==> src/rtl/noc_send_arbiter.sv <==
// noc_send_arbiter: shares one network send port between N_REQ local requesters.
// A round-robin arbiter loads a single hold register, and the held packet is
// emitted for exactly one cycle at the start of this node's TDMA slot.
module noc_send_arbiter #(
   parameter int N_REQ    = 4,
   parameter int ADDR_W   = 8,
   parameter int DATA_W   = 32,
   parameter int N_NODES  = 8,
   parameter int SLOT_LEN = 4,
   parameter int NODE_ID  = 0,
   localparam int SLOT_W  = (N_NODES > 1) ? $clog2(N_NODES) : 1
) (
   input  logic                     clk,
   input  logic                     reset_n,
   input  logic [N_REQ-1:0]         req_valid,
   input  logic [N_REQ*ADDR_W-1:0]  req_addr,
   input  logic [N_REQ*DATA_W-1:0]  req_data,
   output logic [N_REQ-1:0]         req_ready,
   output logic                     send_valid,
   output logic [ADDR_W-1:0]        send_addr,
   output logic [DATA_W-1:0]        send_data,
   output logic [SLOT_W-1:0]        slot_idx,
   output logic                     pending
);

   localparam int CYC_W = (SLOT_LEN > 1) ? $clog2(SLOT_LEN) : 1;
   localparam int PTR_W = $clog2(N_REQ);
   localparam int IDX_W = PTR_W + 1;

   localparam logic [0:0] ST_EMPTY  = 1'b0;
   localparam logic [0:0] ST_LOADED = 1'b1;

   logic [0:0]        state_reg;
   logic [CYC_W-1:0]  cyc_cnt_reg;
   logic [SLOT_W-1:0] slot_reg;
   logic [PTR_W-1:0]  rr_ptr_reg;
   logic [ADDR_W-1:0] hold_addr_reg;
   logic [DATA_W-1:0] hold_data_reg;

   logic              slot_start;
   logic              grant_any;
   logic [PTR_W-1:0]  grant_idx;
   logic [PTR_W-1:0]  rr_ptr_next;
   logic [N_REQ-1:0]  grant;

   logic [ADDR_W-1:0] addr_arr [N_REQ];
   logic [DATA_W-1:0] data_arr [N_REQ];

   // Unpack the flat requester buses so the granted lane can be selected by index.
   for (genvar gi = 0; gi < N_REQ; gi++) begin : g_unpack
      assign addr_arr[gi] = req_addr[gi*ADDR_W +: ADDR_W];
      assign data_arr[gi] = req_data[gi*DATA_W +: DATA_W];
   end

   // Free-running TDMA timebase: cycle within slot, then slot within frame.
   always_ff @(posedge clk or negedge reset_n) begin
      if (!reset_n) begin
         cyc_cnt_reg <= '0;
         slot_reg    <= '0;
      end else if (cyc_cnt_reg == CYC_W'(SLOT_LEN - 1)) begin
         cyc_cnt_reg <= '0;
         slot_reg    <= (slot_reg == SLOT_W'(N_NODES - 1)) ? '0 : slot_reg + 1'b1;
      end else begin
         cyc_cnt_reg <= cyc_cnt_reg + 1'b1;
      end
   end

   assign slot_start = (slot_reg == SLOT_W'(NODE_ID)) && (cyc_cnt_reg == '0);

   // Round-robin search: first valid requester at or above rr_ptr, wrapping.
   always_comb begin
      logic [IDX_W-1:0] idx;
      idx       = '0;
      grant_any = 1'b0;
      grant_idx = '0;
      for (int k = 0; k < N_REQ; k++) begin
         idx = {1'b0, rr_ptr_reg} + IDX_W'(k);
         if (idx >= IDX_W'(N_REQ)) begin
            idx = idx - IDX_W'(N_REQ);
         end
         if (!grant_any && req_valid[idx[PTR_W-1:0]]) begin
            grant_any = 1'b1;
            grant_idx = idx[PTR_W-1:0];
         end
      end
   end

   assign rr_ptr_next = (grant_idx == PTR_W'(N_REQ - 1)) ? '0 : grant_idx + 1'b1;

   // One-hot grant only while the hold register is free; forced low during reset.
   always_comb begin
      grant = '0;
      if (reset_n && grant_any && (state_reg == ST_EMPTY)) begin
         grant[grant_idx] = 1'b1;
      end
   end

   // EMPTY/LOADED state, hold register capture and pointer advance.
   always_ff @(posedge clk or negedge reset_n) begin
      if (!reset_n) begin
         state_reg     <= ST_EMPTY;
         rr_ptr_reg    <= '0;
         hold_addr_reg <= '0;
         hold_data_reg <= '0;
      end else begin
         case (state_reg)
            ST_EMPTY: begin
               if (grant_any) begin
                  state_reg     <= ST_LOADED;
                  hold_addr_reg <= addr_arr[grant_idx];
                  hold_data_reg <= data_arr[grant_idx];
                  rr_ptr_reg    <= rr_ptr_next;
               end
            end
            ST_LOADED: begin
               if (slot_start) begin
                  state_reg <= ST_EMPTY;
               end
            end
            default: state_reg <= ST_EMPTY;
         endcase
      end
   end

   // Send side decodes only registered state and the timebase.
   assign pending    = (state_reg == ST_LOADED);
   assign send_valid = pending && slot_start;
   assign send_addr  = send_valid ? hold_addr_reg : '0;
   assign send_data  = send_valid ? hold_data_reg : '0;
   assign req_ready  = grant;
   assign slot_idx   = slot_reg;

endmodule

==> config.mk <==
export PLATFORM = ihp-sg13g2
export DESIGN_NAME = noc_send_arbiter
export DESIGN_NICKNAME = d
export VERILOG_FILES = /design/src/rtl/noc_send_arbiter.sv
export SDC_FILE = /design/constraint.sdc
export NUM_CORES = 1
export LEC_CHECK = 0
export BUFFER_PORTS_ARGS = -buffer_cell sg13g2_buf_2
export CORE_UTILIZATION = 48
export CTS_BUF_LIST = sg13g2_buf_8 sg13g2_buf_16
export DETAILED_ROUTE_END_ITERATION = 7
export PLACE_DENSITY = 0.86
export SETUP_SLACK_MARGIN = 0.15
export SLEW_MARGIN = 15
export SYNTH_ARGS = -nofsm -noshare
export SYNTH_HDL_FRONTEND = slang
export SYNTH_SLANG_ARGS = --single-unit
==> constraint.sdc <==
create_clock -name clk -period 4.1 [get_ports clk]
set_clock_uncertainty 0.2 [all_clocks]
set_input_delay 0.82 -clock clk [delete_from_list [all_inputs] [get_ports clk]]
set_output_delay 0.82 -clock clk [all_outputs]
set_load 0.05 [all_outputs]
======== Word level (Yosys, flattened, before mapping) ========
Index checks and enable logic that the tools add are counted.
operators by class
  add/subtract/negate cells ............... 10
  magnitude comparators ................... 11
  equal/unequal tests ..................... 3
  multiplexer cells ....................... 37
  bitwise logic cells ..................... 2
  reductions and logical operators ........ 14
operators by type and width
  kind                 count
  $mux 32              3
  $bmux 32 s2          1
  $mux 8               3
  $mux 2               10
  $bmux 8 s2           1
  $lt 2x3->1 const B   5
  $ge 3x3->1 const B   4
  $mux 1               11
  $bmux 1 s2           4
  $logic_and 1x1->1    8
  $sub 2x1->2 const B  4
  $add 2x2->3 const B  2
  $add 2x1->2 const B  2
  $eq 2x2->1 const B   2
  $mux 4               1
  $add 2x1->3 const B  1
  $add 3x1->3 const B  1
  $eq 3x3->1 const B   1
  $ge 2x3->1 const B   1
  $logic_not 1->1      3
  $logic_not 3->1      1
  $mux 3               1
  $not 2->3            1
  $demux 1 s2          1
  5 further kinds      5
storage, ports and cells
  flip-flop bits (word level) ............. 48
  input bits .............................. 166
  output and inout bits ................... 49
  word-level logic and storage cells ...... 83

======== Depth between registers and ports, before layout ========
Gate-level depths: netlist of run 1.
  depth in word-level cells ............... 19
  depth in mapped cells ................... 8
  gate-level depth less buffers ........... 5

======== Worst setup path after synthesis of run 1 ========
OpenSTA, ideal clock, no wires.
  path type ............................... input -> output
  from .................................... input req_valid[0]
  to ...................................... output req_ready[0]
  arrival time ............................ 1666 ps
  data required time ...................... 3080 ps
  setup slack ............................. 1414 ps
  stages on the path ...................... 7
  buffers on the path ..................... 3
  path through ............................ buf_8 > nor2b_1 > nand2_1 > nand3_1 > buf_2 > buf_4 > nor2b_1
on the way
  longest elaborated chain between the ends .. 17
  elaborated cells on any way between the ends .. 30
  those cells by class .................... order compare: 2; mux: 19; reduce/logical: 9
RTL lines
  element                                                         RTL line  text
  start: declaration                                              15        input logic [N_REQ-1:0] req_valid,
  $bmux 1 s2                                                      81        if (!grant_any && req_valid[idx[PTR_W-1:0]]) begin
  $mux 1 (implied by the code)                                    81
  $mux 1                                                          81
  $logic_not 1->1                                                 81
  $logic_and 1x1->1                                               81
  $mux 1                                                          81
  $logic_not 1->1                                                 81
  $logic_and 1x1->1                                               81
  $mux 1                                                          81
  $logic_not 1->1                                                 81
  $logic_and 1x1->1                                               81
  $mux 2                                                          81
  $lt 2x3->1 (implied by the code) or $ge 2x1->1 (tied branches)  94        grant[grant_idx] = 1'b1;
  $logic_and 1x1->1 (implied by the code)                         94
  $mux 1 (implied by the code)                                    94
  $demux 1 s2                                                     94
  $mux 4 (*)                                                      93        if (reset_n && grant_any && (state_reg == ST_EMPTY)) begin
  end: declaration                                                18        output logic [N_REQ-1:0] req_ready,
Mark *: on every way between the ends. The rest lies on a longest branch, timed or not. The select of a mux whose other input is x is not followed.

======== Final worst setup path of run 1 ========
  from .................................... input req_valid[0]
  to ...................................... output req_ready[1]
The elaborated chain is that of the path after synthesis.

==> results.yml, run 1 <==
status:
  status: "completed"
clock_tree:
  post_cts_resized: 0
  cts_tree: "done"
  cts.reportedPaths.clkPinSlew_ns: 0.03
  ctsLongestPathBuffers: 2
  htree_levels: 3
  cts_setup_buffers: 0
  root_buffer: "buf_8"
  clock-sinks: 48
  cts_made_buffers: 9
  holdBufCountCts: 0
  insertion_delay_ns: 0.17
floorplanning:
  io_pins: 215
  fp.dieArea_um2: 19900
  die_w_um: 141
  core.rowCount: 27
  start_util: 0.500
  core-area_um2: 10800
  nWellTaps: 0
  die_h_um: 141
route:
  avgRoutedWirePerCell_um: 28.7
  vias_per_cell: 6.07
  drt-total-wl_um: 16500
  drt_iter0_drc: 263
  drt_pass1_iterations: 5
  vias: 3497
  ant_nets: 0
  drcViolationCount: 0
critical_path:
  start_kind: "input pin"
  arrival_ns: 1.70
  crit_start: "req_valid[0]"
  worstPathRequired_ns: 3.08
  worst_setup_path_end_kind: "primary output"
  rr_worst_depth: 8
  cp_max_fo: 8
  r2r-start: "rr_ptr_reg[1]"
  critPathKind: "input pin to primary output"
global_route:
  grt_pass1_vias: 3589
  grt_pass1_wl_um: 24600
  grt_max_degree: 9
  grt_use_total: 0.110
  overflow: 0
  antenna_found_initial: 0
final_layout:
  antennaDiodeCount: 0
  final_nets: 744
  drive_above_1_share: 0.398
  stdcell_area_um2: 7450
  largest_reg_flops: 32
  syn2layout_area_growth_pct: 38.2
synthesis:
  yosys_warnings: 1
  syn_area_per_cell_um2: 16.0
  ys_seq_area_frac: 0.437
  syn-cell-area_um2: 5390
  synth_seq_cells: 48
  synth_cell_types: 28
  synth_cells: 336
  syn_nets: 502
sta:
  fanout_violations: 0
  rsz0062_at_grt: "no"
  slew_violations: 0
  fmax_ghz: 0.368
  fin_crit_ns: 2.72
  setup_viol: 0
  maxSlewHeadroom: 0.904
  worst_slew_pin_slew_ns: 0.242
  fin_setup_tns_ns: 0
  timing.final.crit_share: 0.663
  final-hold-violation-count: 0
  whs_ns: 0.0950
place:
  dp.final_hpwl_um: 14300
  portBuffers: 214
  routabilityCongestion: 0.653
  postPlaceCellArea_um2: 7240
pwr:
  peakVddDrop_uv: 2740
  power_density_nw_per_um2: 167
  p_leak_nw: 256
worst_hold_path:
  hold_depth: 2
  hold_path_class: "flop to flop"
  hold_start: "hold_data_reg[23]"
job:
  cap_violations: 0
==> final timing paths <==
| check | end | slack [ns] |
|---|---|---|
| hold reg to reg | hold_data_reg[23] | 0.09 |
| hold / removal | hold_data_reg[23] | 0.09 |
| setup / recovery | req_ready[1] | 1.38 |
| min in group asynchronous | pending | 0.66 |
| max in group asynchronous | hold_data_reg[14] | 2.46 |
| setup reg to reg | hold_data_reg[25] | 2.30 |
==> placed cells by master, fill, tap and decap left out, types with 2 or more instances in the layout <==
| cell type | instances |
|---|---|
| a21oi_1 | 4 |
| a21oi_2 | 2 |
| a221oi_1 | 41 |
| a22oi_1 | 80 |
| and2_1 | 41 |
| buf_1 | 49 |
| buf_2 | 214 |
| buf_8 | 9 |
| dfrbpq_1 | 48 |
| inv_1 | 45 |
| nand2_1 | 6 |
| nand2b_1 | 3 |
| nand3_1 | 2 |
| nand4_1 | 2 |
| nor2_1 | 3 |
| nor2b_1 | 8 |
| o21ai_1 | 7 |
| xnor2_1 | 3 |
==> critical path: stages <==
cell	delay (ns)
buf_2	0.06
buf_1	0.14
nor2_2	0.09
o21ai_1	0.09
a21oi_2	0.19
nor2b_1	0.15
buf_2	0.16
==> per-layer routing <==
metal / routed length, um / global-route usage
Metal2: 8560 / 0.279
Metal3: 7350 / 0.173
Metal4: 615 / 0
Metal5: 7 / 0
==> cells in the mapped netlist <==
cell type / number / area share
o21ai_1: 7 / 0.012
or4_1: 1 / 0.0027
inv_1: 45 / 0.045
xnor2_1: 3 / 0.0081
nand4_1: 2 / 0.0040
nor4_2: 1 / 0.0040
nand3_1: 2 / 0.0034
xor2_1: 1 / 0.0027
buf_1: 7 / 0.0094
a21oi_2: 2 / 0.0054
nor2_1: 3 / 0.0040
buf_8: 10 / 0.044
nand2_1: 6 / 0.0081
a21oi_1: 4 / 0.0067
buf_2: 10 / 0.017
a221oi_1: 41 / 0.11
or2_1: 1 / 0.0017
mux2_1: 1 / 0.0034
nand2_2: 1 / 0.0020
nor2b_1: 8 / 0.013
nor3_2: 1 / 0.0030
dfrbpq_1: 48 / 0.44
nor2_2: 1 / 0.0020
nor4_1: 1 / 0.0020
a22oi_1: 80 / 0.16
nand2b_1: 3 / 0.0051
buf_4: 5 / 0.013
and2_1: 41 / 0.069
==> where the power goes <==
part           internal (W)  switching [W]
registers          0.000732      0.0000264
logic             0.0000988       0.000114
clock network      0.000161       0.000109
==> stage by stage <==
stage / total power [W] / setup WS (ns) / utilization / cells
2_1_floorplan: 0.000887 / 1.41 / - / 336
3_3_place_gp: 0.000962 / 1.44 / 0.671 / 567
3_5_place_dp: 0.000975 / 1.40 / 0.671 / 567
4_1_cts: 0.00124 / 1.39 / 0.691 / 576
5_1_grt: 0.00129 / 1.29 / 0.691 / 576
6_report: 0.00124 / 1.38 / 0.691 / 576
==> cell type report <==
type                    instances  area (um^2)
repair buffers                263         2300
inverters                      45          245
flip-flops and latches         48         2350
fillers                       552         3330
multi-input cells             211         2340
clock buffers                   9          212
==> kinds of logic (layout without fill, tap and decap cells) <==
family	after synthesis	in the layout	synth area share
and+or+nand+nor	72	72	0.125
buffers and inverters	77	317	0.129
xor gates and xnor gates	4	4	0.0108
AOI/OAI and AO/OA	134	134	0.296
muxes	1	1	0.00337
DFF	48	48	0.437
No activity file was read; power rests on OpenSTA's default activity.
==> run 2, diff against run 1 <==
--- a/config.mk
+++ b/config.mk
@@ -5,11 +5,12 @@
 export SDC_FILE = /design/constraint.sdc
 export NUM_CORES = 1
 export LEC_CHECK = 0
+export ABC_AREA = 1
 export BUFFER_PORTS_ARGS = -buffer_cell sg13g2_buf_2
-export CORE_UTILIZATION = 48
+export CORE_UTILIZATION = 49
 export CTS_BUF_LIST = sg13g2_buf_8 sg13g2_buf_16
 export DETAILED_ROUTE_END_ITERATION = 7
-export PLACE_DENSITY = 0.86
+export PLACE_DENSITY = 0.81
 export SETUP_SLACK_MARGIN = 0.15
 export SLEW_MARGIN = 15
 export SYNTH_ARGS = -nofsm -noshare
==> constraint.sdc (replaced) <==
create_clock -name clk -period 2.8 [get_ports clk]
set_clock_uncertainty 0.2 [all_clocks]
set_input_delay 0.56 -clock clk [delete_from_list [all_inputs] [get_ports clk]]
set_output_delay 0.56 -clock clk [all_outputs]
set_load 0.05 [all_outputs]
==> run 2 against run 1 <==
Design area increased by 24%; clock power grew 49%; critical path depth grew 6; sequential share of layout area down 6.2 points; die area grew 22%; wire length is 22% higher; synthesized area rose by 32%; register-to-register slack lost 1.9 ns; sequential power increased by 84%; global-route usage fell by 0.058 points.
==> results.yml, run 2 <==
synthesis:
  yosys.area_share.simple: 0.534
  syn-cell-area_um2: 7110
  ys_seq_area_frac: 0.331
  synth_comb_area_leader: "simple AND/OR/NAND/NOR gates"
  synth_cells: 591
  synth_cell_types: 23
  yosysTopAreaCell: "dfrbpq_1"
  synth_top_area_share: 0.331
  synth_mux_area_frac: 0
  synthXorXnorAreaFrac: 0.0102
  synth_compound_area_frac: 0.0288
  synth.area.top_cells: "dfrbpq_1 (33%), nand3_1 (16%), nor2b_1 (12%)"
  yosys_warnings: 1
  synth_seq_cells: 48
  synthMostInstantiatedCell: "nand3_1"
  ys.flop_type: "dfrbpq_1"
  syn_area_per_cell_um2: 12.0
  synth_common_cells: "nand3_1 (124), nor2b_1 (94), nand2_1 (79)"
  syn_nets: 757
sta:
  fmax_ghz: 0.404
  rsz0062_at_grt: "no"
  worst_slew_pin_slew_ns: 0.427
  fin_crit_ns: 2.48
  timing.final.crit_share: 0.884
  slew_violations: 0
  fin_setup_tns_ns: 0
  setup_viol: 0
  final-hold-violation-count: 0
  maxSlewHeadroom: 0.830
  fanout_violations: 0
pwr:
  power_density_nw_per_um2: 433
  p_leak_nw: 342
  peakVddDrop_uv: 11600
worst_hold_path:
  hold_start: "cyc_cnt_reg[0]"
  hold_path_class: "flop to flop"
  hold_depth: 1
  holdPathEnd: "cyc_cnt_reg[0]"
critical_path:
  worstPathRequired_ns: 2.04
  reg2reg_slack_ns: 0.43
  r2r_end: "hold_data_reg[25]"
  r2r-start: "rr_ptr_reg[0]"
  start_kind: "input pin"
  arrival_ns: 1.72
  worst_setup_path_end_kind: "primary output"
  rr_worst_depth: 18
  cp_max_fo: 7
  critPathKind: "input pin to primary output"
job:
  cap_violations: 0
route:
  ant_nets: 0
  vias_per_cell: 5.50
  drt-total-wl_um: 20100
  drt_iter0_drc: 196
  drcViolationCount: 0
  vias: 4594
  drt_pass1_iterations: 4
  avgRoutedWirePerCell_um: 24.1
floorplanning:
  start_util: 0.506
  nWellTaps: 0
  fp.dieArea_um2: 24200
  io_pins: 215
  core.rowCount: 31
  core-area_um2: 14100
  die_w_um: 155
  die_h_um: 155
place:
  routabilityCongestion: 0.583
  dp.final_hpwl_um: 17300
  post-place-cells: 827
  portBuffers: 214
final_layout:
  syn2layout_area_growth_pct: 30.2
  layout_commonest_cell: "buf_2"
  largest_reg_flops: 32
  mostFrequentLayoutCells: "buf_2 (216), nand3_1 (124), nor2b_1 (94)"
  drive_above_1_share: 0.336
  final_nets: 1004
  final_cells: 836
  antennaDiodeCount: 0
global_route:
  grt_use_total: 0.110
  overflow: 0
  grt_pass1_vias: 4623
  grt_max_degree: 9
  antenna_found_initial: 0
  grt_pass1_wl_um: 30200
clock_tree:
  clock-sinks: 48
  root_buffer: "buf_8"
  ctsLongestPathBuffers: 2
  htree_levels: 3
  cts_made_buffers: 9
  cts.reportedPaths.clkPinSlew_ns: 0.03
  cts_tree: "done"
  insertion_delay_ns: 0.17
status:
  status: "completed"
==> run 2: final cells by class <==
class	count	area, um^2
fillers	834	4800
multi-input cells	463	4080
repair buffers	278	2410
flip-flops and latches	48	2350
clock buffers	9	212
inverters	38	209
==> run 2: repair_timing <==
| action | in CTS | in global routing |
|---|---|---|
| endpoints found under the setup margin | 0 | 1 |
| setup buffers | 0 | 0 |
| hold buffers | 0 | 0 |
| gates resized for setup | 0 | 1 |
==> run 2: through the flow <==
step	instance area [um^2]	total power, W	hold WS [ns]	utilization	setup WS [ns]
2_1_floorplan	7130	0.00325	0.0362	-	0.172
3_3_place_gp	9050	0.00350	0.0464	0.644	0.333
3_5_place_dp	9050	0.00358	0.0541	0.644	0.180
4_1_cts	9260	0.00400	0.0630	0.659	0.334
5_1_grt	9270	0.00432	0.0814	0.659	0.185
6_report	9270	0.00402	0.0619	0.659	0.324
==> run 2: per-layer routing <==
layer,global-route usage,part of all wire,vias up,wire length (um)
Metal5,0,0,-,0
Metal4,0.00151,0.041,0,828
Metal3,0.155,0.39,159,7790
Metal2,0.298,0.57,2034,11500
Metal1,-,-,2401,-
==> run 2: worst max-delay path by stage <==
stage | startpoint | to | slack, ns | cells past startpoint
CTS | req_valid[3] | req_ready[0] | 0.33 | 13
floorplan | req_valid[2] | req_ready[3] | 0.17 | 13
detailed placement | req_valid[3] | hold_data_reg[25] | 0.18 | 18
global route | req_valid[3] | req_ready[0] | 0.18 | 13
global placement | req_valid[3] | hold_data_reg[25] | 0.33 | 18
finish | req_valid[3] | req_ready[0] | 0.32 | 13
==> run 2: where the power goes <==
group | switching, W | internal, W | total, W
logic | 0.00138 | 0.000832 | 0.00221
clock network | 0.000168 | 0.000236 | 0.000404
registers | 0.0000745 | 0.00133 | 0.00140
==> run 2: kinds of logic after synthesis <==
group           Yosys count
compound gates           22
simple gates            436
xor+xnor                  5
buf+inv                  80
flops                    48
==> run 2: worst max-delay path: stages <==
cell,delay [ns]
buf_2,0.06
inv_1,0.04
nand2_1,0.04
nand2_1,0.08
nor2_1,0.12
nor2_1,0.07
nand2_1,0.06
nand3_1,0.11
nand2_2,0.08
buf_1,0.16
nand2_2,0.07
nor3_1,0.09
buf_2,0.18
==> run 3, diff against run 2 <==
==> constraint.sdc (replaced) <==
create_clock -name clk -period 2.8 [get_ports clk]
set_clock_uncertainty 0.2 [all_clocks]
set_input_delay 0.56 -clock clk [delete_from_list [all_inputs] [get_ports clk]]
set_output_delay 0.56 -clock clk [all_outputs]
set_load 0.1 [all_outputs]
==> run 3 against run 2 <==
Register-to-register slack hardly changed; combinational power hardly changed; first-iteration DRC count is 14% lower; non-clock buffer count is 2 higher.
==> results.yml, run 3 (synthesized netlist as in run 2, its figures left out) <==
final_layout:
  syn2layout_area_growth_pct: 32.0
  utilization: 0.668
  final_nets: 1006
  largest_reg_flops: 32
  fill_cells: 791
  layout_commonest_cell: "buf_2"
  final_cells: 838
  antennaDiodeCount: 0
  mostFrequentLayoutCells: "buf_2 (213), nand3_1 (124), nor2b_1 (94)"
  drive_above_1_share: 0.339
route:
  avgRoutedWirePerCell_um: 24.4
  ant_nets: 0
  drt_iter0_drc: 169
  vias_per_cell: 5.39
  drt_pass1_iterations: 5
  route.metal4.wl_um: 762
  drt-total-wl_um: 20400
  wl_metal3_um: 7690
  drcViolationCount: 0
  vias: 4521
  wl_metal2_um: 12000
sta:
  rsz0062_at_grt: "no"
  maxSlewHeadroom: 0.870
  timing.final.crit_share: 0.884
  fmax_ghz: 0.404
  fanout_violations: 0
  whs_ns: 0.0616
  fin_setup_tns_ns: 0
  final-hold-violation-count: 0
  fin_crit_ns: 2.48
  setup_viol: 0
  worst_slew_pin_slew_ns: 0.326
  slew_violations: 0
critical_path:
  worstPathCellList: "buf_2, inv_1, nor2_1, nor2_1, nor2_1, nor2_2, nand2_1, nand3_1, nand2_2, nor2_2, inv_1, nor3_2, buf_16"
  crit_top_cell: "nor2_1"
  critPathKind: "input pin to primary output"
  start_kind: "input pin"
  cp_slowest_cell: "nor3_2"
  critPathTopFamily: "simple AND/OR/NAND/NOR gates"
  path_buf_inv: 4
  worstPathRequired_ns: 2.04
  worst_setup_path_end_kind: "primary output"
  arrival_ns: 1.72
  cp_max_fo: 7
  slowest_delay_ns: 0.16
global_route:
  antenna_found_initial: 0
  overflow: 0
  grt_max_degree: 9
  grt_use_total: 0.111
  grt_pass1_vias: 4552
  grt_pass1_wl_um: 30800
place:
  portBuffers: 214
  post-place-cells: 829
  dp.final_hpwl_um: 17700
  routabilityCongestion: 0.584
pwr:
  power_density_nw_per_um2: 430
  peakVddDrop_uv: 9460
  p_leak_nw: 345
clock_tree:
  post_cts_resized: 0
  cts_tree: "done"
  cts_setup_buffers: 0
  cts.reportedPaths.clkPinSlew_ns: 0.03
  cts_made_buffers: 9
  clock-sinks: 48
  root_buffer: "buf_8"
  ctsLongestPathBuffers: 2
  holdBufCountCts: 0
  htree_levels: 3
  insertion_delay_ns: 0.17
floorplanning:
  nWellTaps: 0
  start_util: 0.506
  io_pins: 215
  core.rowCount: 31
  die_w_um: 155
  die_h_um: 155
  fp.dieArea_um2: 24200
  core-area_um2: 14100
job:
  cap_violations: 0
worst_hold_path:
  hold_path_class: "flop to flop"
status:
  status: "completed"
-- run 3: changes by cell type in the layout (fill, tap and decap cells not counted), sizes merged --
cell / delta
buf: +2
-- run 3: area by class of cell --
| cell class | count | area, um^2 | area share |
|---|---|---|---|
| Multi-Input combinational cell | 463 | 4110 | 0.437 |
| Clock buffer | 9 | 212 | 0.0226 |
| Timing Repair Buffer | 280 | 2510 | 0.267 |
| Sequential cell | 48 | 2350 | 0.250 |
| Inverter | 38 | 209 | 0.0222 |
-- run 3: path summary, 6_finish.rpt --
path / slack [ns] / start / cells past startpoint / to
worst min-delay path: 0.06 / cyc_cnt_reg[0] / 1 / cyc_cnt_reg[0]
max in group asynchronous: 1.24 / reset_n / 4 / hold_data_reg[21]
worst max-delay path: 0.32 / req_valid[1] / 13 / req_ready[3]
worst min register to register: 0.06 / cyc_cnt_reg[0] / 1 / cyc_cnt_reg[0]
min in group asynchronous: 0.40 / reset_n / 1 / hold_data_reg[29]
worst max register to register: 0.44 / rr_ptr_reg[0] / 16 / hold_data_reg[15]
-- run 3: through the flow --
| stage | setup WS (ns) | cell area (um^2) | power [W] |
|---|---|---|---|
| finish | 0.325 | 9390 | 0.00403 |
| global route | 0.184 | 9390 | 0.00434 |
| CTS | 0.299 | 9390 | 0.00402 |
| detailed placement | 0.261 | 9170 | 0.00360 |
| global placement | 0.369 | 9170 | 0.00351 |
| floorplan | 0.137 | 7150 | 0.00325 |
-- run 3: where the power goes --
group | internal, W | switching [W]
Sequential | 0.00133 | 0.0000764
Combinational | 0.000832 | 0.00139
Clock | 0.000236 | 0.000170
Total | 0.00239 | 0.00164
-- run 3: routing by layer --
layer   global-route usage  vias up  part of all wire
Metal2               0.309     1990              0.59
Metal1                   -     2403                 -
Metal4             0.00227        0             0.037
Metal3               0.153      128              0.38
Metal5                   0        -                 0
-- run 3: worst reg2reg max path, stage delays in order, from the launching register on --
cell      delay [ns]
dfrbpq_1        0.21
inv_2           0.05
buf_1           0.17
nand2_1         0.08
nand2_1         0.06
nand2_1         0.09
nor2_1          0.07
nand2_1         0.09
nand3_1         0.06
nand2_2         0.08
buf_1           0.16
buf_1           0.16
nor2_1          0.25
buf_1           0.25
a21oi_1         0.12
nor2b_1         0.10
nor2_2          0.04
